This run uses the IHP SG13G2 PDK with a modified .lib file. The gates' delay, capacitance and power values were changed, so the results differ from those of the original IHP SG13G2. The other PDK files (.lef, .gds, wire RC) are unchanged.

### src/rtl/pc_sequencer.sv
// Next-PC select for the 5-stage pipeline (sequential, jr, branch, exception) plus IF/ID, ID/EX flush control.
// pc_next/pc_we/flushes are same-cycle combinational; redirects blocked by imem_busy are parked in HOLD, never dropped.
module pc_sequencer #(
    parameter logic [31:0] RESET_VEC    = 32'h0000_3000,
    parameter logic [31:0] EXC_VEC      = 32'h0000_4180,
    parameter int unsigned DRAIN_CYCLES = 2
) (
    input  logic        i_clk,
    input  logic        i_reset,
    input  logic [31:0] i_pc_cur,
    input  logic        i_stall_ld,
    input  logic        i_imem_busy,
    input  logic        i_jr_req,
    input  logic [31:0] i_jr_target,
    input  logic        i_br_req,
    input  logic [31:0] i_br_target,
    input  logic        i_exc_req,
    input  logic [31:0] i_exc_epc,
    output logic [31:0] o_pc_next,
    output logic        o_pc_we,
    output logic        o_flush_ifid,
    output logic        o_flush_idex,
    output logic [31:0] o_epc_out,
    output logic [15:0] o_redir_cnt
);
    typedef enum logic [1:0] {S_BOOT, S_RUN, S_HOLD, S_DRAIN} state_t;

    localparam logic [2:0] DRAIN_INIT = 3'(DRAIN_CYCLES - 1);

    state_t      r_state;
    logic        r_pend_v;
    logic [31:0] r_pend_tgt;
    logic [2:0]  r_drain_cnt;
    logic [31:0] r_epc;
    logic [15:0] r_redir_cnt;

    logic        w_take_exc;
    logic        w_redirect;
    logic        w_latch;
    logic        w_cnt_inc;
    logic [31:0] w_target;

    always_comb begin
        o_pc_next    = i_pc_cur;
        o_pc_we      = 1'b0;
        o_flush_ifid = 1'b0;
        o_flush_idex = 1'b0;
        w_take_exc   = 1'b0;
        w_redirect   = 1'b0;
        w_latch      = 1'b0;
        w_cnt_inc    = 1'b0;
        w_target     = r_pend_tgt;
        if (i_reset) begin
            o_pc_next    = RESET_VEC;
            o_flush_ifid = 1'b1;
            o_flush_idex = 1'b1;
        end else begin
            case (r_state)
                S_BOOT: begin
                    o_pc_next    = RESET_VEC;
                    o_pc_we      = 1'b1;
                    o_flush_ifid = 1'b1;
                    o_flush_idex = 1'b1;
                end
                S_RUN: begin
                    if (i_exc_req) begin
                        w_take_exc = 1'b1;
                    end else if (i_br_req) begin
                        w_redirect   = 1'b1;
                        w_target     = i_br_target;
                        o_flush_ifid = 1'b1;
                        o_flush_idex = 1'b1;
                    end else if (i_jr_req && !i_stall_ld) begin
                        w_redirect   = 1'b1;
                        w_target     = i_jr_target;
                        o_flush_ifid = 1'b1;
                    end else if (!i_stall_ld && !i_imem_busy) begin
                        o_pc_next = i_pc_cur + 32'd4;
                        o_pc_we   = 1'b1;
                    end
                end
                S_HOLD: begin
                    // A newer EX correction replaces the parked target; jr is from a squashed path.
                    if (i_exc_req) begin
                        w_take_exc = 1'b1;
                    end else begin
                        if (i_br_req) begin
                            w_target     = i_br_target;
                            o_flush_ifid = 1'b1;
                            o_flush_idex = 1'b1;
                        end
                        if (i_imem_busy) begin
                            w_latch = i_br_req;
                        end else if (r_pend_v) begin
                            w_redirect = 1'b1;
                        end
                    end
                end
                S_DRAIN: begin
                    o_flush_ifid = 1'b1;
                    o_flush_idex = 1'b1;
                    if (r_drain_cnt == 3'd0) begin
                        o_pc_next = EXC_VEC;
                        o_pc_we   = 1'b1;
                        w_cnt_inc = 1'b1;
                    end
                end
                default: ;
            endcase
            if (w_take_exc) begin
                o_flush_ifid = 1'b1;
                o_flush_idex = 1'b1;
            end
            if (w_redirect) begin
                if (i_imem_busy) begin
                    w_latch = 1'b1;
                end else begin
                    o_pc_next = w_target;
                    o_pc_we   = 1'b1;
                    w_cnt_inc = 1'b1;
                end
            end
        end
    end

    always_ff @(posedge i_clk) begin
        if (i_reset) begin
            r_state     <= S_BOOT;
            r_pend_v    <= 1'b0;
            r_pend_tgt  <= '0;
            r_drain_cnt <= '0;
            r_epc       <= '0;
            r_redir_cnt <= '0;
        end else begin
            if (w_cnt_inc && r_redir_cnt != 16'hFFFF)
                r_redir_cnt <= r_redir_cnt + 16'd1;
            if (w_latch) begin
                r_pend_v   <= 1'b1;
                r_pend_tgt <= w_target;
            end
            if (w_take_exc) begin
                r_state     <= S_DRAIN;
                r_epc       <= i_exc_epc;
                r_drain_cnt <= DRAIN_INIT;
                r_pend_v    <= 1'b0;
            end else begin
                case (r_state)
                    S_BOOT:  r_state <= S_RUN;
                    S_RUN:   if (w_latch) r_state <= S_HOLD;
                    S_HOLD: begin
                        if (o_pc_we) begin
                            r_state  <= S_RUN;
                            r_pend_v <= 1'b0;
                        end
                    end
                    S_DRAIN: begin
                        if (r_drain_cnt == 3'd0)
                            r_state <= S_RUN;
                        else
                            r_drain_cnt <= r_drain_cnt - 3'd1;
                    end
                    default: r_state <= S_BOOT;
                endcase
            end
        end
    end

    assign o_epc_out   = r_epc;
    assign o_redir_cnt = r_redir_cnt;
endmodule
### config.mk
export PLATFORM = ihp-sg13g2
export DESIGN_NAME = pc_sequencer
export DESIGN_NICKNAME = d
export VERILOG_FILES = /design/src/rtl/pc_sequencer.sv
export SDC_FILE = /design/constraint.sdc
export NUM_CORES = 1
export LEC_CHECK = 0
export ABC_CLOCK_PERIOD_IN_PS = 6200
export BUFFER_PORTS_ARGS = -buffer_cell sg13g2_buf_1
export CELL_PAD_IN_SITES_DETAIL_PLACEMENT = 0
export CELL_PAD_IN_SITES_GLOBAL_PLACEMENT = 1
export CORE_MARGIN = 25
export CORE_UTILIZATION = 43
export DETAILED_ROUTE_END_ITERATION = 16
export LIB_FILES = /design/modified/sg13g2_stdcell_typ_1p20V_25C.lib
export PLACE_DENSITY = 0.95
export RECOVER_POWER = 50
export SYNTH_ARGS = -nofsm -noshare
export SYNTH_HDL_FRONTEND = slang
export SYNTH_SLANG_ARGS = --single-unit
### constraint.sdc
create_clock -name i_clk -period 6.2 [get_ports i_clk]
set_clock_uncertainty 0.05 [all_clocks]
set_input_delay 1.55 -clock i_clk [delete_from_list [all_inputs] [get_ports i_clk]]
set_output_delay 1.55 -clock i_clk [all_outputs]
set_load 0.01 [all_outputs]
### ihp-sg13g2_excerpts/config.mk
# Excerpt of ihp-sg13g2/config.mk
# The design's config.mk overrides what is set with ?=.
export DONT_USE_CELLS += \
sg13g2_lgcp_1 \
sg13g2_sighold \
sg13g2_slgcp_1 \
sg13g2_dfrbp_2
export IO_PLACER_V ?= Metal2
export IO_PLACER_H ?= Metal3
export CORE_MARGIN ?= 17.5
export PLACE_DENSITY ?= 0.65
export MIN_ROUTING_LAYER    ?= Metal2
export MAX_ROUTING_LAYER    ?= Metal5
### ihp-sg13g2_excerpts/tech.lef
# Excerpt of ihp-sg13g2/lef/sg13g2_tech.lef
LAYER Metal1
  TYPE ROUTING ;
  DIRECTION HORIZONTAL ;
  PITCH 0.42 ;
  WIDTH 0.16 ;
END Metal1
LAYER Metal2
  TYPE ROUTING ;
  DIRECTION VERTICAL ;
  PITCH 0.48 ;
  WIDTH 0.20 ;
END Metal2
LAYER Metal3
  TYPE ROUTING ;
  DIRECTION HORIZONTAL ;
  PITCH 0.42 ;
  WIDTH 0.20 ;
END Metal3
LAYER Metal4
  TYPE ROUTING ;
  DIRECTION VERTICAL ;
  PITCH 0.48 ;
  WIDTH 0.20 ;
END Metal4
LAYER Metal5
  TYPE ROUTING ;
  DIRECTION HORIZONTAL ;
  PITCH 0.42 ;
  WIDTH 0.20 ;
END Metal5
# Excerpt of ihp-sg13g2/lef/sg13g2_stdcell.lef
SITE CoreSite
  CLASS CORE ;
  SIZE 0.48 BY 3.78 ;
END CoreSite
### ihp-sg13g2_excerpts/setRC.tcl
# Excerpt of ihp-sg13g2/setRC.tcl
# Resistance in kohm and capacitance in pF, per um of wire. Final timing uses extracted values instead.
set_layer_rc -layer Metal2 -resistance 2.53519E-03 -capacitance 1.69121E-04
set_layer_rc -layer Metal3 -resistance 1.54329E-03 -capacitance 1.82832E-04
set_layer_rc -layer Metal4 -resistance 6.31424E-04 -capacitance 1.66454E-04
set_layer_rc -layer Metal5 -resistance 6.84051E-04 -capacitance 8.57431E-05
set_wire_rc -signal -resistance 2.07259E-03 -capacitance 1.73072E-04
set_wire_rc -clock -resistance 2.48603E-03 -capacitance 1.44812E-04
### ihp-sg13g2_excerpts/modified/cells.lib
/* modified .lib: these are not the original PDK's values */
/* An excerpt, not the whole library; the values are the modified ones that the flow read. It holds,
   for a selection of cell families, the type with the most instances after synthesis of run 1. Some
   cells of the worst setup path after synthesis of run 1 are included. Some of that path's arcs
   have their delay table, with only the index points near the path's slews and loads. Where several
   tables fit an arc's edges, the slowest sets its delay; tables that set no delay on this path are
   left out. The other tables are samples, cut to their first index points. Everything else is left
   out. */
/* /design/modified/sg13g2_stdcell_typ_1p20V_25C.lib (modified) */
library (sg13g2_stdcell_typ_1p20V_25C) {
  delay_model : table_lookup;
  capacitive_load_unit (1,pf);
  leakage_power_unit : "1pW";
  time_unit : "1ns";
  voltage_unit : "1V";
  nom_voltage : 1.2;
  power_lut_template (POWER_7x7ds1) {
    variable_1 : input_transition_time;
    variable_2 : total_output_net_capacitance;
  }
  lu_table_template (TIMING_DELAY_7x7ds1) {
    variable_1 : input_net_transition;
    variable_2 : total_output_net_capacitance;
  }
  power_lut_template (passive_POWER_7x1ds1) {
    variable_1 : input_transition_time;
  }
  cell (sg13g2_a21oi_1) {
    area : 9.072;
    cell_leakage_power : 92.7264;
    pin (Y) {
      direction : "output";
      function : "!((A1*A2)+B1)";
      internal_power () {
        related_pin : "B1";
        rise_power (POWER_7x7ds1) {
          index_1 ("0.0186, 0.0966, 0.174");
          index_2 ("0.001, 0.0234");
          values ( \
            "0.00211659, 0.00253889", \
            "0.00206049, 0.00230401", \
            "0.00220583, 0.00223176" \
          );
        }
      }
    }
    pin (A1) {
      direction : "input";
      capacitance : 0.00226044;
    }
    pin (A2) {
      direction : "input";
      capacitance : 0.00228712;
    }
    pin (B1) {
      direction : "input";
      capacitance : 0.00215872;
    }
  }
  cell (sg13g2_a221oi_1) {
    area : 14.5152;
    pin (Y) {
      direction : "output";
      function : "!((A1*A2)+(B1*B2)+C1)";
      timing () {
        related_pin : "A1";
        timing_sense : negative_unate;
        timing_type : combinational;
        when : "(A2 * B1 * !B2 * !C1)";
        cell_rise (TIMING_DELAY_7x7ds1) {
          index_1 ("0.0186, 0.0966, 0.174");
          index_2 ("0.001, 0.0234, 0.039");
          values ( \
            "0.149506, 0.43029, 0.622889", \
            "0.189192, 0.47292, 0.665998", \
            "0.216735, 0.505054, 0.698543" \
          );
        }
      }
    }
    pin (A1) {
      direction : "input";
      capacitance : 0.00222491;
    }
    pin (A2) {
      direction : "input";
      capacitance : 0.00225185;
    }
    pin (B1) {
      direction : "input";
      capacitance : 0.0021934;
    }
    pin (B2) {
      direction : "input";
      capacitance : 0.00226544;
    }
    pin (C1) {
      direction : "input";
      capacitance : 0.00214193;
    }
  }
  cell (sg13g2_and2_1) {
    area : 9.072;
    cell_leakage_power : 77.0616;
    pin (X) {
      direction : "output";
      function : "(A*B)";
    }
    pin (A) {
      direction : "input";
      capacitance : 0.00175437;
    }
    pin (B) {
      direction : "input";
      capacitance : 0.00174992;
    }
  }
  cell (sg13g2_and3_1) {
    area : 12.7008;
    pin (X) {
      direction : "output";
      function : "(A*B*C)";
      timing () {
        related_pin : "C";
        timing_sense : positive_unate;
        timing_type : combinational;
        cell_rise (TIMING_DELAY_7x7ds1) {
          index_1 ("0.174, 0.3294");
          index_2 ("0.001, 0.0234");
          values ( \
            "0.279586, 0.421354", \
            "0.337598, 0.484835" \
          );
        }
      }
    }
    pin (A) {
      direction : "input";
      capacitance : 0.00174965;
    }
    pin (B) {
      direction : "input";
      capacitance : 0.00173494;
    }
    pin (C) {
      direction : "input";
      capacitance : 0.00174051;
    }
  }
  cell (sg13g2_buf_1) {
    area : 7.2576;
    cell_leakage_power : 51.849;
    pin (X) {
      direction : "output";
      function : "A";
    }
    pin (A) {
      direction : "input";
      capacitance : 0.00183335;
    }
  }
  cell (sg13g2_buf_2) {
    area : 9.072;
    pin (X) {
      direction : "output";
      function : "A";
      timing () {
        related_pin : "A";
        timing_sense : positive_unate;
        timing_type : combinational;
        cell_rise (TIMING_DELAY_7x7ds1) {
          index_1 ("0.0186, 0.0966");
          index_2 ("0.001, 0.0468");
          values ( \
            "0.0627965, 0.141346", \
            "0.104729, 0.18449" \
          );
        }
      }
    }
    pin (A) {
      direction : "input";
      capacitance : 0.0021216;
    }
  }
  cell (sg13g2_dfrbpq_1) {
    area : 48.9888;
    cell_leakage_power : 199.101;
    pin (Q) {
      direction : "output";
      function : "IQ";
      timing () {
        related_pin : "CLK";
        timing_sense : non_unate;
        timing_type : rising_edge;
        cell_rise (TIMING_DELAY_7x7ds1) {
          index_1 ("0.0186, 0.0966, 0.174");
          index_2 ("0.001, 0.0234");
          values ( \
            "0.201642, 0.285807", \
            "0.250109, 0.335016", \
            "0.283222, 0.367973" \
          );
        }
      }
    }
    pin (CLK) {
      direction : "input";
      capacitance : 0.00246502;
      internal_power () {
        rise_power (passive_POWER_7x1ds1) {
          index_1 ("0.0186, 0.0966");
          values ( \
            "0.00784323, 0.00756895" \
          );
        }
      }
    }
    pin (D) {
      direction : "input";
      capacitance : 0.00126346;
    }
    pin (RESET_B) {
      direction : "input";
      capacitance : 0.00452713;
    }
    ff (IQ,IQN) {
      clear : "RESET_B'";
      clocked_on : "CLK";
      next_state : "D";
    }
  }
  cell (sg13g2_inv_1) {
    area : 5.4432;
    cell_leakage_power : 39.692;
    pin (Y) {
      direction : "output";
      function : "!(A)";
      timing () {
        related_pin : "A";
        timing_sense : negative_unate;
        timing_type : combinational;
        cell_rise (TIMING_DELAY_7x7ds1) {
          index_1 ("0.0186, 0.0966, 0.174");
          index_2 ("0.001, 0.0234, 0.039");
          values ( \
            "0.0396899, 0.163851, 0.247304", \
            "0.0768785, 0.245841, 0.33262", \
            "0.0954564, 0.310788, 0.407687" \
          );
        }
      }
    }
    pin (A) {
      direction : "input";
      capacitance : 0.00235131;
    }
  }
  cell (sg13g2_mux2_1) {
    area : 18.144;
    cell_leakage_power : 194.608;
    pin (X) {
      direction : "output";
      function : "(!S*A0)+(S*A1)";
      timing () {
        related_pin : "A0";
        timing_sense : positive_unate;
        timing_type : combinational;
        cell_rise (TIMING_DELAY_7x7ds1) {
          index_1 ("0.0186, 0.0966, 0.174");
          index_2 ("0.001, 0.0234");
          values ( \
            "0.087094, 0.164946", \
            "0.126244, 0.204463", \
            "0.152886, 0.232089" \
          );
        }
      }
    }
    pin (A0) {
      direction : "input";
      capacitance : 0.002002;
    }
    pin (A1) {
      direction : "input";
      capacitance : 0.00207692;
    }
    pin (S) {
      direction : "input";
      capacitance : 0.00363622;
    }
  }
  cell (sg13g2_nand2_1) {
    area : 7.2576;
    cell_leakage_power : 46.31;
    pin (Y) {
      direction : "output";
      function : "!(A*B)";
      internal_power () {
        related_pin : "B";
        rise_power (POWER_7x7ds1) {
          index_1 ("0.0186, 0.0966");
          index_2 ("0.001, 0.0234, 0.039");
          values ( \
            "0.0013427, 0.00144426, 0.00142727", \
            "0.0012377, 0.00135056, 0.00135414" \
          );
        }
      }
    }
    pin (A) {
      direction : "input";
      capacitance : 0.00219331;
    }
    pin (B) {
      direction : "input";
      capacitance : 0.00226337;
    }
  }
  cell (sg13g2_nand4_1) {
    area : 10.8864;
    pin (Y) {
      direction : "output";
      function : "!(A*B*C*D)";
      timing () {
        related_pin : "D";
        timing_sense : negative_unate;
        timing_type : combinational;
        cell_fall (TIMING_DELAY_7x7ds1) {
          index_1 ("0.0186, 0.0966");
          index_2 ("0.001, 0.0234");
          values ( \
            "0.168401, 0.529607", \
            "0.220852, 0.58867" \
          );
        }
      }
    }
    pin (A) {
      direction : "input";
      capacitance : 0.00218198;
    }
    pin (B) {
      direction : "input";
      capacitance : 0.00228786;
    }
    pin (C) {
      direction : "input";
      capacitance : 0.00230209;
    }
    pin (D) {
      direction : "input";
      capacitance : 0.0022795;
    }
  }
  cell (sg13g2_nor2_1) {
    area : 7.2576;
    cell_leakage_power : 31.5109;
    pin (Y) {
      direction : "output";
      function : "!(A+B)";
    }
    pin (A) {
      direction : "input";
      capacitance : 0.0022501;
    }
    pin (B) {
      direction : "input";
      capacitance : 0.0021601;
    }
  }
  cell (sg13g2_nor4_2) {
    area : 21.7728;
    pin (Y) {
      direction : "output";
      function : "!(A+B+C+D)";
      timing () {
        related_pin : "D";
        timing_sense : negative_unate;
        timing_type : combinational;
        cell_rise (TIMING_DELAY_7x7ds1) {
          index_1 ("0.174, 0.3294, 0.6408");
          index_2 ("0.001, 0.0468");
          values ( \
            "0.149306, 0.561755", \
            "0.185055, 0.644058", \
            "0.237524, 0.791205" \
          );
        }
      }
    }
    pin (A) {
      direction : "input";
      capacitance : 0.00426157;
    }
    pin (B) {
      direction : "input";
      capacitance : 0.0042307;
    }
    pin (C) {
      direction : "input";
      capacitance : 0.00419732;
    }
    pin (D) {
      direction : "input";
      capacitance : 0.00409514;
    }
  }
  cell (sg13g2_o21ai_1) {
    area : 9.072;
    cell_leakage_power : 59.5208;
    pin (Y) {
      direction : "output";
      function : "!((A1+A2)*B1)";
      timing () {
        related_pin : "A2";
        timing_sense : negative_unate;
        timing_type : combinational;
        cell_fall (TIMING_DELAY_7x7ds1) {
          index_1 ("0.0186, 0.0966");
          index_2 ("0.001, 0.0234");
          values ( \
            "0.0633091, 0.215214", \
            "0.100731, 0.271673" \
          );
        }
      }
    }
    pin (A1) {
      direction : "input";
      capacitance : 0.00232637;
    }
    pin (A2) {
      direction : "input";
      capacitance : 0.00230501;
    }
    pin (B1) {
      direction : "input";
      capacitance : 0.00221464;
    }
  }
  cell (sg13g2_or2_1) {
    area : 9.072;
    cell_leakage_power : 78.1286;
    pin (X) {
      direction : "output";
      function : "(A+B)";
      timing () {
        related_pin : "A";
        timing_sense : positive_unate;
        timing_type : combinational;
        cell_rise (TIMING_DELAY_7x7ds1) {
          index_1 ("0.0186, 0.0966, 0.174");
          index_2 ("0.001, 0.0234, 0.039");
          values ( \
            "0.106533, 0.231224, 0.313313", \
            "0.176772, 0.302453, 0.384641", \
            "0.222069, 0.349393, 0.431504" \
          );
        }
      }
    }
    pin (A) {
      direction : "input";
      capacitance : 0.00182687;
    }
    pin (B) {
      direction : "input";
      capacitance : 0.00169987;
    }
  }
  cell (sg13g2_tiehi) {
    area : 7.2576;
    cell_leakage_power : 22.6458;
    pin (L_HI) {
      direction : "output";
      function : "1";
    }
  }
  cell (sg13g2_xor2_1) {
    area : 14.5152;
    cell_leakage_power : 120.131;
    pin (X) {
      direction : "output";
      function : "(A^B)";
      timing () {
        related_pin : "A";
        timing_sense : non_unate;
        timing_type : combinational;
        cell_rise (TIMING_DELAY_7x7ds1) {
          index_1 ("0.0186, 0.0966");
          index_2 ("0.001, 0.0234");
          values ( \
            "0.0816294, 0.265027", \
            "0.121402, 0.311036" \
          );
        }
      }
    }
    pin (A) {
      direction : "input";
      capacitance : 0.00442386;
    }
    pin (B) {
      direction : "input";
      capacitance : 0.00395442;
    }
  }
}
# results with the modified .lib
# Word-level counts from Yosys, hierarchy flattened
# Index checks and enable logic that the tools add are counted.
dict set report op_classes {
  n_addsub 3
  n_eq_ne 8
  n_mux 65
  n_bitwise 1
  reduce_logical 14
}
# op count
set op_table {}
lappend op_table {{$mux 32} 13}
lappend op_table {{$pmux 32 s3} 1}
lappend op_table {{$pmux 32 s2} 1}
lappend op_table {{$mux 1} 41}
lappend op_table {{$add 32x3->32 const B} 1}
lappend op_table {{$add 16x1->16 const B} 1}
lappend op_table {{$ne 16x16->1 const B} 1}
lappend op_table {{$ne 3x3->1 const B} 3}
lappend op_table {{$mux 2} 4}
lappend op_table {{$pmux 2 s4} 1}
lappend op_table {{$pmux 1 s3} 2}
lappend op_table {{$reduce_or 2->1} 3}
lappend op_table {{$eq 2x2->1 const B} 2}
lappend op_table {{$pmux 1 s2} 2}
lappend op_table {{$reduce_and 2->1} 2}
lappend op_table {{$logic_and 1x1->1} 3}
lappend op_table {{$logic_not 3->1} 1}
lappend op_table {{$reduce_and 3->1} 1}
lappend op_table {{$sub 3x1->3 const B} 1}
lappend op_table {{$eq 2x1->1 const B} 1}
lappend op_table {{$logic_not 1->1} 2}
lappend op_table {{$logic_not 2->1} 1}
lappend op_table {{$ne 2x2->1 const B} 1}
lappend op_table {{$reduce_bool 2->1} 1}
lappend op_table {{$not 1->1} 1}
dict set report totals {
  ff_bits 86
  inputBits 135
  word_cells 98
}

# Depth between registers and ports, before layout
# Gate-level depths: netlist of run 1.
dict set report depth {
  word_depth 13
  ltp_mapped 11
  ltp_nobuf 6
}

# Least setup slack after synthesis of run 1
# Ideal clock, no wire load.
dict set report synth_path {
  path_type {in2out}
  start {input port i_pc_cur[16]}
  end {output port o_pc_next[31]}
  arrival_time_ns 3.204
  setup_slack_ns 1.396
  stages 8
  path_buffers 2
  path_cell_list {buf_8 and4_1 buf_2 nand4_1 nor4_2 and3_1 o21ai_1 a221oi_1}
}
dict set report synth_via {
  elab_chain_cells 9
}
# item line_no
set synth_rtl {}
lappend synth_rtl {{start: declaration} 10} ;# input logic [31:0] i_pc_cur,
lappend synth_rtl {{$add 32x3->32 (*)} 78} ;# o_pc_next = i_pc_cur + 32'd4;
lappend synth_rtl {{$mux 32 (*)} 77} ;# end else if (!i_stall_ld && !i_imem_busy) begin
lappend synth_rtl {{$mux 32 (*)} 73} ;# end else if (i_jr_req && !i_stall_ld) begin
lappend synth_rtl {{$mux 32 (*)} 68} ;# end else if (i_br_req) begin
lappend synth_rtl {{$mux 32 (*)} 66} ;# if (i_exc_req) begin
lappend synth_rtl {{$pmux 32 s3 (*)} 58} ;# case (r_state)
lappend synth_rtl {{$mux 32} 115} ;# if (i_imem_busy) begin
lappend synth_rtl {{$mux 32 (*)} 114} ;# if (w_redirect) begin
lappend synth_rtl {{$mux 32 (*)} 53} ;# if (i_reset) begin
lappend synth_rtl {{end: declaration} 19} ;# output logic [31:0] o_pc_next,
# Mark *: on every way between the ends. The rest lies on a longest branch, timed or not.

# Final worst setup path of run 1
dict set report layout_path {
  start {input port i_br_req}
  end {output port o_pc_next[31]}
}
dict set report layout_via {
  elab_chain_cells 6
  word_cells_on_any_way 15
  cone_classes {15 x mux}
}
# item line_no
set layout_rtl {}
lappend layout_rtl {{start: declaration} 15} ;# input logic i_br_req,
lappend layout_rtl {{$mux 32 (tied with other cells)} 68}
lappend layout_rtl {{$mux 32 (tied with other cells)} 66}
lappend layout_rtl {{$pmux 32 s3 (tied with other cells)} 58}
lappend layout_rtl {{$mux 32 / $mux 1 (equally long branches)} {115, 53}}
lappend layout_rtl {{$mux 32 (*)} 114}
lappend layout_rtl {{$mux 32 (*)} 53}
# Mark *: on every way between the ends. The rest lies on a longest branch, timed or not. The select of a mux whose other input is x is not followed.

# Cells and area after synthesis of run 1, for the excerpt's cell types
# lib_cell count total_area_um2
set synth_cell_usage {}
lappend synth_cell_usage {dfrbpq_1 86 4213.0}
lappend synth_cell_usage {a21oi_1 74 671.3}
lappend synth_cell_usage {nand2_1 65 471.7}
lappend synth_cell_usage {buf_1 57 413.7}
lappend synth_cell_usage {inv_1 56 304.8}
lappend synth_cell_usage {nor2_1 54 391.9}
lappend synth_cell_usage {a221oi_1 36 522.5}
lappend synth_cell_usage {o21ai_1 28 254.0}
lappend synth_cell_usage {and2_1 20 181.4}
lappend synth_cell_usage {mux2_1 18 326.6}
lappend synth_cell_usage {buf_2 10 90.7}
lappend synth_cell_usage {and3_1 9 114.3}
lappend synth_cell_usage {nand4_1 8 87.1}
lappend synth_cell_usage {xor2_1 7 101.6}
lappend synth_cell_usage {or2_1 3 27.2}
lappend synth_cell_usage {nor4_2 1 21.8}
lappend synth_cell_usage {tiehi 1 7.3}
lappend synth_cell_usage {{types not in the excerpt (18)} 232 2467.0}
lappend synth_cell_usage {total 765 10668.1}

# Cell delays on the worst setup path before layout of run 1
# Ideal clock, no wire load.
dict set report synth_launch {
  path_type {in2out}
  port_arrival_ns 1.5500
}
# lib_cell arc edge_in_out input_transition_ns load_cap_pF cell_delay_ns out_arrival_ns
set synth_arcs {}
lappend synth_arcs {buf_8 {A to X} {rise to rise} 0.0000 0.0133 0.0578 1.6078}
lappend synth_arcs {and4_1 {D to X} {rise to rise} 0.0217 0.0022 0.2655 1.8733}
lappend synth_arcs {buf_2 {A to X} {rise to rise} 0.0649 0.0094 0.1023 1.9756}
lappend synth_arcs {nand4_1 {D to Y} {rise to fall} 0.0372 0.0080 0.2945 2.2701}
lappend synth_arcs {nor4_2 {D to Y} {fall to rise} 0.2624 0.0088 0.2441 2.5142}
lappend synth_arcs {and3_1 {C to X} {rise to rise} 0.2339 0.0024 0.3112 2.8254}
lappend synth_arcs {o21ai_1 {A2 to Y} {rise to fall} 0.0612 0.0022 0.0927 2.9181}
lappend synth_arcs {a221oi_1 {A1 to Y} {fall to rise} 0.0632 0.0100 0.2857 3.2038}
dict set report synth_path_end {
  arrival_time_ns 3.2038
  required_ns 4.6000
  setup_slack_ns 1.3962
}

# results with the modified .lib
==> results of run 1 <==
==> routing by layer <==
metal   vias to the layer above  global-route usage, %  share of wire [%]
Metal4                        0                0.05174                4.1
Metal2                     2871                  22.93                 51
Metal5                        -                      0                  0
Metal1                     3344                      -                  -
Metal3                      165                  14.32                 45
==> power groups by stage <==
| stage | clock [mW] | sequential [mW] | combinational [mW] |
|---|---|---|---|
| 2_1_floorplan | 0 | 0.562 | 0.0798 |
| 3_3_place_gp | 0 | 0.560 | 0.141 |
| 3_5_place_dp | 0 | 0.561 | 0.143 |
| 4_1_cts | 0.485 | 0.556 | 0.144 |
| 5_1_grt | 0.507 | 0.557 | 0.165 |
| 6_report | 0.475 | 0.556 | 0.145 |
==> registers in the layout (all words and copies together), names as in the netlist <==
name	cells
o_epc_out	32
r_pend_tgt	32
o_redir_cnt	16
r_drain_cnt	3
r_state	2
r_pend_v	1
==> layout make-up <==
cell class	count	area (sq um)
clock inverters	10	54.43
inverters	56	304.8
tie cells	86	624.2
multi-input cells	542	5443
flip-flops and latches	86	4213
clock buffers	17	749.3
fillers	1454	10800
repair buffers	294	2136
==> layout by cell type (no fill, tap or decap), types with 2 or more instances in the layout <==
| master | synthesis | final |
|---|---|---|
| buf_1 | 57 | 293 |
| dfrbpq_1 | 86 | 86 |
| tiehi | 1 | 86 |
| a21oi_1 | 74 | 74 |
| inv_1 | 56 | 66 |
| nand2_1 | 65 | 65 |
| a22oi_1 | 63 | 63 |
| nor2_1 | 54 | 54 |
| nor3_1 | 42 | 42 |
| a221oi_1 | 36 | 36 |
| nand3_1 | 29 | 29 |
| o21ai_1 | 28 | 28 |
| nand2b_1 | 26 | 26 |
| and2_1 | 20 | 20 |
| mux2_1 | 18 | 18 |
| buf_16 | 0 | 16 |
| nor4_1 | 14 | 14 |
| a21o_1 | 13 | 13 |
| nor2b_1 | 12 | 12 |
| and3_1 | 9 | 9 |
| nand4_1 | 8 | 8 |
| and4_1 | 7 | 7 |
| xor2_1 | 7 | 7 |
| nand3b_1 | 5 | 5 |
| or2_1 | 3 | 3 |
| nor3_2 | 2 | 2 |
| or3_1 | 2 | 2 |
==> worst max-delay path: cells and delay by family <==
family                 cells  cell delay [ns]
AOI/OAI and AO/OA          2             0.32
buffers and inverters      2             0.29
and+or+nand+nor            4             1.52
==> worst min-delay path by stage <==
stage | from | to | slack (ns)
after floorplan | r_pend_tgt[2] | r_pend_tgt[2] | 0.32
after global routing | r_pend_tgt[2] | r_pend_tgt[2] | 0.39
after detailed placement | r_pend_tgt[12] | r_pend_tgt[12] | 0.35
final | r_pend_tgt[3] | r_pend_tgt[3] | 0.36
after global placement | r_pend_tgt[3] | r_pend_tgt[3] | 0.34
after CTS | r_pend_tgt[12] | r_pend_tgt[12] | 0.36
==> cells by family after synthesis <==
kind of cell / Yosys count / share of synthesized area, %
buf+inv: 136 / 9.439
other cells: 1 / 0.06803
simple gates: 302 / 25.32
xor+xnor: 8 / 1.088
compound gates: 214 / 21.53
mux: 18 / 3.061
flops: 86 / 39.49
==> stage by stage <==
step	instance area (sq um)	setup slack (ns)	total power [mW]	utilization [%]	std cells
floorplan	11290	1.396	0.6413	-	850
global placement	12720	0.9961	0.7015	52.29	1064
detailed placement	12720	0.9453	0.7036	52.29	1064
CTS	13520	0.9063	1.185	55.60	1091
global route	13520	0.6547	1.229	55.60	1091
finish	13520	0.8926	1.175	55.60	1091
==> reports/results.tsv, run 1 <==
stage	metric	value	unit
place	numPortBuffers	217	
setup_path	r2r_slack	3.11	ns
route	vias	6380	
clock_network	clkLatencyLatePin	0.31	ns
place	place.gp.congestion	0.5841	
clock_network	cts_tree	done	
global_route	grt_max_degree	17	
clock_network	clk_path_buf_depth	2	
min_path	hold_path_depth	2	
synthesis	ys_warn_count	1	
clock_network	clkTransAtPathRegs	0.03	ns
sta	post-route-period-util	85.60	%
power	power_density	86.91	nW/um^2
setup_path	crit_path_top_delay_cell	nand3_1	
synthesis	synth_seq_cells	86	
sta	hold_ws	0.3628	ns
finish	diodes	0	
setup_path	crit_path_start	i_br_req	
power	clock_power_share	40.4	%
finish	drive_gt1_share	2.108	%
synthesis	synth_cell_type_count	35	
route	wl_metal2	15080	microns
synthesis	synth_top_area_share	39.49	%
route	routedWlPerCell	26.89	microns
clock_network	cts_inserted_buffers	17	
clock_network	ctsResizeCount	0	
route	drt_iter0_markers	443	
route	metal3_length	13060	microns
global_route	grt_pass1_vias	6448	
floorplan	io_pins	218	
floorplan	rows	41	
floorplan	die_w	207.5	microns
synthesis	synth_top_area_cell	dfrbpq_1	
setup_path	critPathMaxFanout	7	
setup_path	start_kind	input port	
sta	max_freq	188.4	MHz
power	p_int	911.1	uW
route	post-route-drc-count	0	
setup_path	cpMostUsedCell	buf_1	
power	combPwrFrac	12.3	%
min_path	min_path_type	reg -> reg	
power	p_seq_share	47.3	%
setup_path	reg2reg_from	r_state[1]	
setup_path	path_cells	buf_1 -> nor4_1 -> nand3_1 -> nor4_2 -> and3_1 -> o21ai_1 -> a221oi_1 -> buf_1	
route	via_per_inst	5.848	
route	wl	29340	microns
place	dp_hpwl	24440	microns
power	p_sw	264.0	uW
floorplan	fp.dieH	207.5	microns
route	detail-route-antenna-nets	0	
setup_path	reg2regPathDepth	11	
sta	drv_fanout	1	
floorplan	taps	0	
synthesis	synth_most_common_cell	dfrbpq_1	
setup_path	slowest_delay	0.44	ns
floorplan	start_util	43.87	%
floorplan	core_area	24330	sq um
power	ir_worst_vdd	0.0008778	V
synthesis	ys_top_cells_by_area	dfrbpq_1 39%, a22oi_1 6.4%, a21oi_1 6.3%	
sta	worstMarginPinSlew	0.5428	ns
global_route	grt_pass1_wl	44220	microns
sta	tns	0	ns
clock_network	cts.htree.levels	4	
sta	maxSlewHeadroom	78.35	%
sta	setup_viol	0	
synthesis	ys_seq_area_share	39.49	%
clock_network	cts_root_buffer	buf_8	
run_status	outcome	finished, violations left	
finish	final_nets	1218	
synthesis	synth_area	10670	sq um
clock_network	clock_sinks	86	
synthesis	ys.flop_type	dfrbpq_1	
setup_path	crit_path_end_kind	primary output	
power	swShare	22.46	%
setup_path	r2r-end	o_redir_cnt[3]	
job	drv_cap	0	
sta	post-route-min-period	5.307	ns
synthesis	synth_cells	765	
setup_path	endpoint	o_pc_next[31]	
power	leakage	300.9	nW
route	wl_metal4	1195	microns
run_status	violations	max-fanout violations	
finish	area_growth	26.75	%
global_route	grt_usage	9.100	%
synthesis	synth_common_cells	86 x dfrbpq_1, 74 x a21oi_1, 65 x nand2_1, 63 x a22oi_1, 57 x buf_1	
clock_network	cts_hold_buf	0	
sta	rsz0062_at_grt	false	
setup_path	path_class	in -> out	
clock_network	cts_setup_buffers	0	
global_route	grt_overflow	0	
setup_path	arrival	3.71	ns
floorplan	die_area	43070	sq um
synthesis	synth_area_per_cell	13.95	sq um
setup_path	crit_required	4.60	ns
sta	slew_violations	0	
sta	hold_viol	0	
route	drtPass1Iterations	4	
global_route	antenna_found_initial	0	
(Power assumes the default switching activity.)
==> run 2, diff against run 1 <==
--- a/constraint.sdc
+++ b/constraint.sdc
@@ -4,2 +4,2 @@
 set_output_delay 1.55 -clock i_clk [all_outputs]
-set_load 0.01 [all_outputs]
+set_load 0.1 [all_outputs]
# results with the modified .lib
==> reports/results.tsv, run 2 (synthesis results as in run 1) <==
stage	metric	value	unit	change
global_route	grt_util_metal4	0.09314	%	+0.041 points
global_route	grt_pass1_wl	44770	microns	+1.3%
setup_path	r2r_slack	3.19	ns	+0.08 ns
global_route	use_metal2	23.45	%	+0.52 points
route	wl_metal2	15480	microns	+2.6%
run_status	outcome	finished, violations left		
floorplan	die_area	43070	sq um	unchanged
clock_network	cts_inserted_buffers	17		unchanged
power	ir_worst_vdd	0.001851	V	+110%
job	drv_cap	0		unchanged
route	post-route-drc-count	0		unchanged
place	place_area	12760	sq um	+0.28%
sta	setup_viol	0		unchanged
global_route	grt_pass1_vias	6494		+0.71%
route	detail-route-antenna-nets	0		unchanged
route	drtPass1Iterations	5		+1
global_route	grt_use_metal3	14.57	%	+0.25 points
power	p_seq_share	43.7	%	-3.6 points
place	dp_cells	1069		+0.47%
sta	rsz0062_at_grt	false		
clock_network	cts_root_buffer	buf_8		
global_route	grt_max_degree	17		unchanged
finish	finalNonFillerCells	1096		+0.46%
power	p_sw	360.4	uW	+36%
finish	final_area	13560	sq um	+0.27%
route	wl_metal4	1128	microns	-5.6%
floorplan	rows	41		unchanged
sta	layout_setup_ws	0.5580	ns	-0.3346 ns
sta	post-route-min-period	5.642	ns	+0.3346 ns
sta	max_freq	177.2	MHz	-5.9%
route	wl	29930	microns	+2.0%
run_status	violations	max-fanout violations		
sta	hold_viol	0		unchanged
sta	tns	0	ns	unchanged
clock_network	cts_tree	done		
place	numPortBuffers	217		unchanged
global_route	antenna_found_initial	0		unchanged
power	leakage	301.3	nW	+0.14%
clock_network	clk_path_buf_depth	2		unchanged
clock_network	clock_sinks	86		unchanged
clock_network	cts_hold_buf	0		unchanged
sta	drv_fanout	1		unchanged
finish	layout_commonest_cell	buf_1		
sta	maxSlewHeadroom	79.61	%	+1.3 points
place	dp_hpwl	25070	microns	+2.5%
clock_network	cts_setup_buffers	0		unchanged
setup_path	path_class	in -> out		
setup_path	critPathMaxFanout	6		-1
route	vias	6495		+1.8%
floorplan	fp.dieH	207.5	microns	unchanged
floorplan	taps	0		unchanged
route	drt_iter0_markers	439		-0.90%
clock_network	clkLatencyLatePin	0.30	ns	about the same
finish	final_cell_mix	298 x buf_1, 86 x dfrbpq_1, 86 x tiehi, 74 x a21oi_1, 66 x inv_1		
floorplan	io_pins	218		unchanged
setup_path	arrival	4.04	ns	+0.33 ns
finish	drive_gt1_share	2.099	%	-0.0096 points
global_route	grt_usage	9.294	%	+0.19 points
setup_path	crit_path_end_kind	primary output		
route	metal3_length	13280	microns	+1.7%
clock_network	clkTransAtPathRegs	0.03	ns	about the same
route	routedWlPerCell	27.30	microns	+1.5%
sta	slew_violations	0		unchanged
global_route	grt_overflow	0		unchanged
power	combPwrFrac	19.1	%	+6.8 points
floorplan	start_util	43.87	%	unchanged
setup_path	start_kind	input port		
setup_path	crit_required	4.60	ns	about the same
floorplan	core_area	24330	sq um	unchanged
clock_network	ctsResizeCount	0		unchanged
finish	diodes	0		unchanged
power	p_int	911.4	uW	about the same
place	dp_slack	0.5932	ns	-0.3521 ns
route	via_per_inst	5.926		+1.3%
global_route	gr-max-usage-layer	Metal2		
finish	area_growth	27.09	%	
power	swShare	28.33	%	+5.9 points
sta	post-route-period-util	91.00	%	+5.4 points
finish	final_nets	1223		+0.41%
sta	hold_ws	0.3603	ns	-0.002548 ns
clock_network	cts.htree.levels	4		unchanged
power	clock_power_share	37.3	%	-3.1 points
place	place.gp.congestion	0.5858		+0.29%
power	power_density	93.80	nW/um^2	+7.9%
floorplan	die_w	207.5	microns	unchanged
min_path	min_path_type	reg -> reg		
sta	worstMarginPinSlew	0.5113	ns	-0.03156 ns
-- run 2: area by class of cell --
cell class	instances	area, sq um
clock buffers	17	749.3
clock inverters	10	54.43
fillers	1442	10760
inverters	56	304.8
multi-input cells	542	5443
flip-flops and latches	86	4213
tie cells	86	624.2
repair buffers	299	2172
-- run 2: layer usage --
layer / part of all wire (%) / up-vias
Metal5: 0.13 / -
Metal4: 3.8 / 3
Metal3: 44 / 172
Metal2: 52 / 2975
Metal1: - / 3345
-- run 2: worst max-delay path, stage by stage --
cell and delay, ns:
buf_1 0.12, and4_1 0.42, nand4_1 0.42, nor4_2 0.38
and3_1 0.38, o21ai_1 0.12, a221oi_1 0.21, buf_1 0.44
-- run 2: power by group through the flow --
stage	combinational (mW)	sequential, mW	clock (mW)
after detailed placement	0.240	0.561	0
after CTS	0.241	0.556	0.485
after global placement	0.238	0.561	0
final	0.242	0.556	0.474
after floorplan	0.134	0.603	0
after global routing	0.263	0.557	0.506
-- run 2: worst paths after layout --
| path | from | to | cells after the start |
|---|---|---|---|
| min reg2reg | r_pend_tgt[13] | r_pend_tgt[13] | 2 |
| max reg2reg | r_state[0] | r_pend_tgt[28] | 12 |
| min | r_pend_tgt[13] | r_pend_tgt[13] | 2 |
| max | i_pc_cur[16] | o_pc_next[31] | 8 |
-- run 2: metrics by stage --
stage,utilization [%],power [mW]
after floorplan,-,0.7374
after global placement,52.44,0.7984
after detailed placement,52.44,0.8015
after CTS,55.75,1.282
after global routing,55.75,1.326
final,55.75,1.272
==> run 3, diff against run 2 <==
BUFFER_PORTS_ARGS = not set   (was -buffer_cell sg13g2_buf_1)
CELL_PAD_IN_SITES_DETAIL_PLACEMENT = 2   (was 0)
CELL_PAD_IN_SITES_GLOBAL_PLACEMENT = 2   (was 1)
CORE_UTILIZATION = 41   (was 43)
DONT_BUFFER_PORTS = 1   (was not set)
# results with the modified .lib
==> reports/results.tsv, run 3 (synthesis results as in run 1) <==
stage	metric	value	unit	change
run_status	outcome	finished, violations left		
run_status	violations	max-fanout violations		
clock_network	cts_root_buffer	buf_8		
setup_path	cpLargestDelayFamily	simple AND/OR/NAND/NOR gates		
finish	diodes	0		unchanged
clock_network	ctsResizeCount	0		unchanged
finish	final_area	12110	sq um	-11%
clock_network	cts_hold_buf	0		unchanged
floorplan	fp.dieH	211.3	microns	+1.8%
route	vias	6231		-4.1%
setup_path	start_kind	input port		
power	power_density	103.3	nW/um^2	+10%
setup_path	crit_path_top_delay_cell	nand3_1		
route	drtPass1Iterations	5		unchanged
sta	rsz0062_at_grt	false		
power	combPwrFrac	13.7	%	-5.4 points
sta	max_freq	174.2	MHz	-1.7%
floorplan	start_util	41.80	%	-2.1 points
finish	finalNonFillerCells	897		-18%
sta	post-route-period-util	92.60	%	+1.6 points
sta	drv_fanout	1		unchanged
setup_path	path_buf_inv	1		-1
power	ir_worst_vdd	0.008421	V	+350%
clock_network	cts.htree.levels	4		unchanged
global_route	grt_pass1_vias	6403		-1.4%
setup_path	crit_required	4.60	ns	about the same
setup_path	path_class	in -> out		
route	via_per_inst	6.946		+17%
setup_path	slowest_delay	0.56	ns	+0.12 ns
sta	slew_violations	0		unchanged
place	dp_cells	870		-19%
route	wl_metal2	19480	microns	+26%
sta	setup_viol	0		unchanged
place	place.gp.congestion	0.5711		-2.5%
clock_network	clkLatencyLatePin	0.31	ns	about the same
clock_network	cts_tree	done		
finish	fin_util	47.46	%	-8.3 points
place	place_area	11310	sq um	-11%
setup_path	arrival	4.14	ns	+0.10 ns
sta	maxSlewHeadroom	72.63	%	-7.0 points
floorplan	rows	42		+2.4%
sta	hold_viol	0		unchanged
floorplan	core_area	25530	sq um	+4.9%
route	wl	34930	microns	+17%
sta	post-route-min-period	5.741	ns	+0.09947 ns
global_route	grt_overflow	0		unchanged
global_route	antenna_found_initial	0		unchanged
clock_network	clk_path_buf_depth	2		unchanged
route	routedWlPerCell	38.94	microns	+43%
power	swShare	28.28	%	-0.052 points
sta	tns	0	ns	unchanged
route	detail-route-antenna-nets	0		unchanged
finish	layout_commonest_cell	buf_1		
place	dp_hpwl	28020	microns	+12%
global_route	grt_pass1_wl	51720	microns	+16%
job	drv_cap	0		unchanged
setup_path	path_cells	nor4_1 -> nand3_1 -> nor4_2 -> and3_1 -> o21ai_1 -> a221oi_1 -> buf_1		
power	leakage	355.2	nW	+18%
clock_network	clock_sinks	86		unchanged
route	drt_iter0_markers	417		-5.0%
finish	drive_gt1_share	2.453	%	+0.35 points
clock_network	cts_inserted_buffers	17		unchanged
power	p_sw	354.0	uW	-1.8%
finish	final_cell_mix	100 x buf_1, 86 x dfrbpq_1, 86 x tiehi, 74 x a21oi_1, 66 x inv_1		
floorplan	taps	0		unchanged
clock_network	clkTransAtPathRegs	0.03	ns	about the same
global_route	grt_max_degree	100		+83
finish	area_growth	13.53	%	
power	p_seq_share	48.2	%	+4.5 points
global_route	grt_usage	10.29	%	+1.0 points
setup_path	critPathMaxFanout	4		-2
route	wl_metal4	1417	microns	+26%
min_path	min_path_type	reg -> reg		
power	clock_power_share	38.1	%	+0.8 points
clock_network	cts_setup_buffers	0		unchanged
route	post-route-drc-count	0		unchanged
floorplan	io_pins	218		unchanged
setup_path	crit_path_end_kind	primary output		
finish	final_nets	1024		-16%
place	numPortBuffers	0		-100%
sta	worstMarginPinSlew	0.6862	ns	+0.1750 ns
floorplan	die_area	44660	sq um	+3.7%
route	metal3_length	14020	microns	+5.5%
power	p_int	897.5	uW	-1.5%
floorplan	die_w	211.3	microns	+1.8%
[run 3: layout make-up]
type,count,area [sq um]
clock inverters,10,54.43
repair buffers,100,725.8
inverters,56,304.8
multi-input cells,542,5443
tie cells,86,624.2
fillers,1726,13410
flip-flops and latches,86,4213
clock buffers,17,749.3
[run 3: tightest hold or removal path, stage by stage, from the launching register on]
cell and delay, ns:
dfrbpq_1 0.23, a21oi_1 0.09, nor2_1 0.05
[run 3: power by group through the flow]
stage	Clock, mW	Sequential (mW)	Combinational, mW
2_1_floorplan	0	0.603	0.134
3_3_place_gp	0	0.608	0.159
3_5_place_dp	0	0.609	0.167
4_1_cts	0.489	0.604	0.168
5_1_grt	0.514	0.605	0.186
6_report	0.477	0.603	0.171
[run 3: worst paths after layout]
check,depth (start not counted),to,slack [ns],from
max,7,o_pc_next[31],0.46,i_stall_ld
min,2,r_pend_tgt[2],0.37,r_pend_tgt[2]
max reg2reg,6,o_redir_cnt[1],2.97,o_redir_cnt[8]
min reg2reg,2,r_pend_tgt[2],0.37,r_pend_tgt[2]
[run 3: metrics by stage]
step	setup slack [ns]	total power, mW	hold slack [ns]
global route	0.1847	1.305	0.3931
CTS	0.5209	1.261	0.3656
global placement	0.7693	0.7672	0.3404
floorplan	0.2830	0.7374	0.3246
detailed placement	0.5766	0.7759	0.3488
finish	0.4586	1.252	0.3689
[run 3: routing by layer]
metal   vias to the layer above  part of all wire (%)  global-route usage, %
Metal4                        2                   4.1                 0.4300
Metal2                     3075                    56                  27.76
Metal1                     2956                     -                      -
Metal5                        -                 0.031                      0
Metal3                      198                    40                  14.48
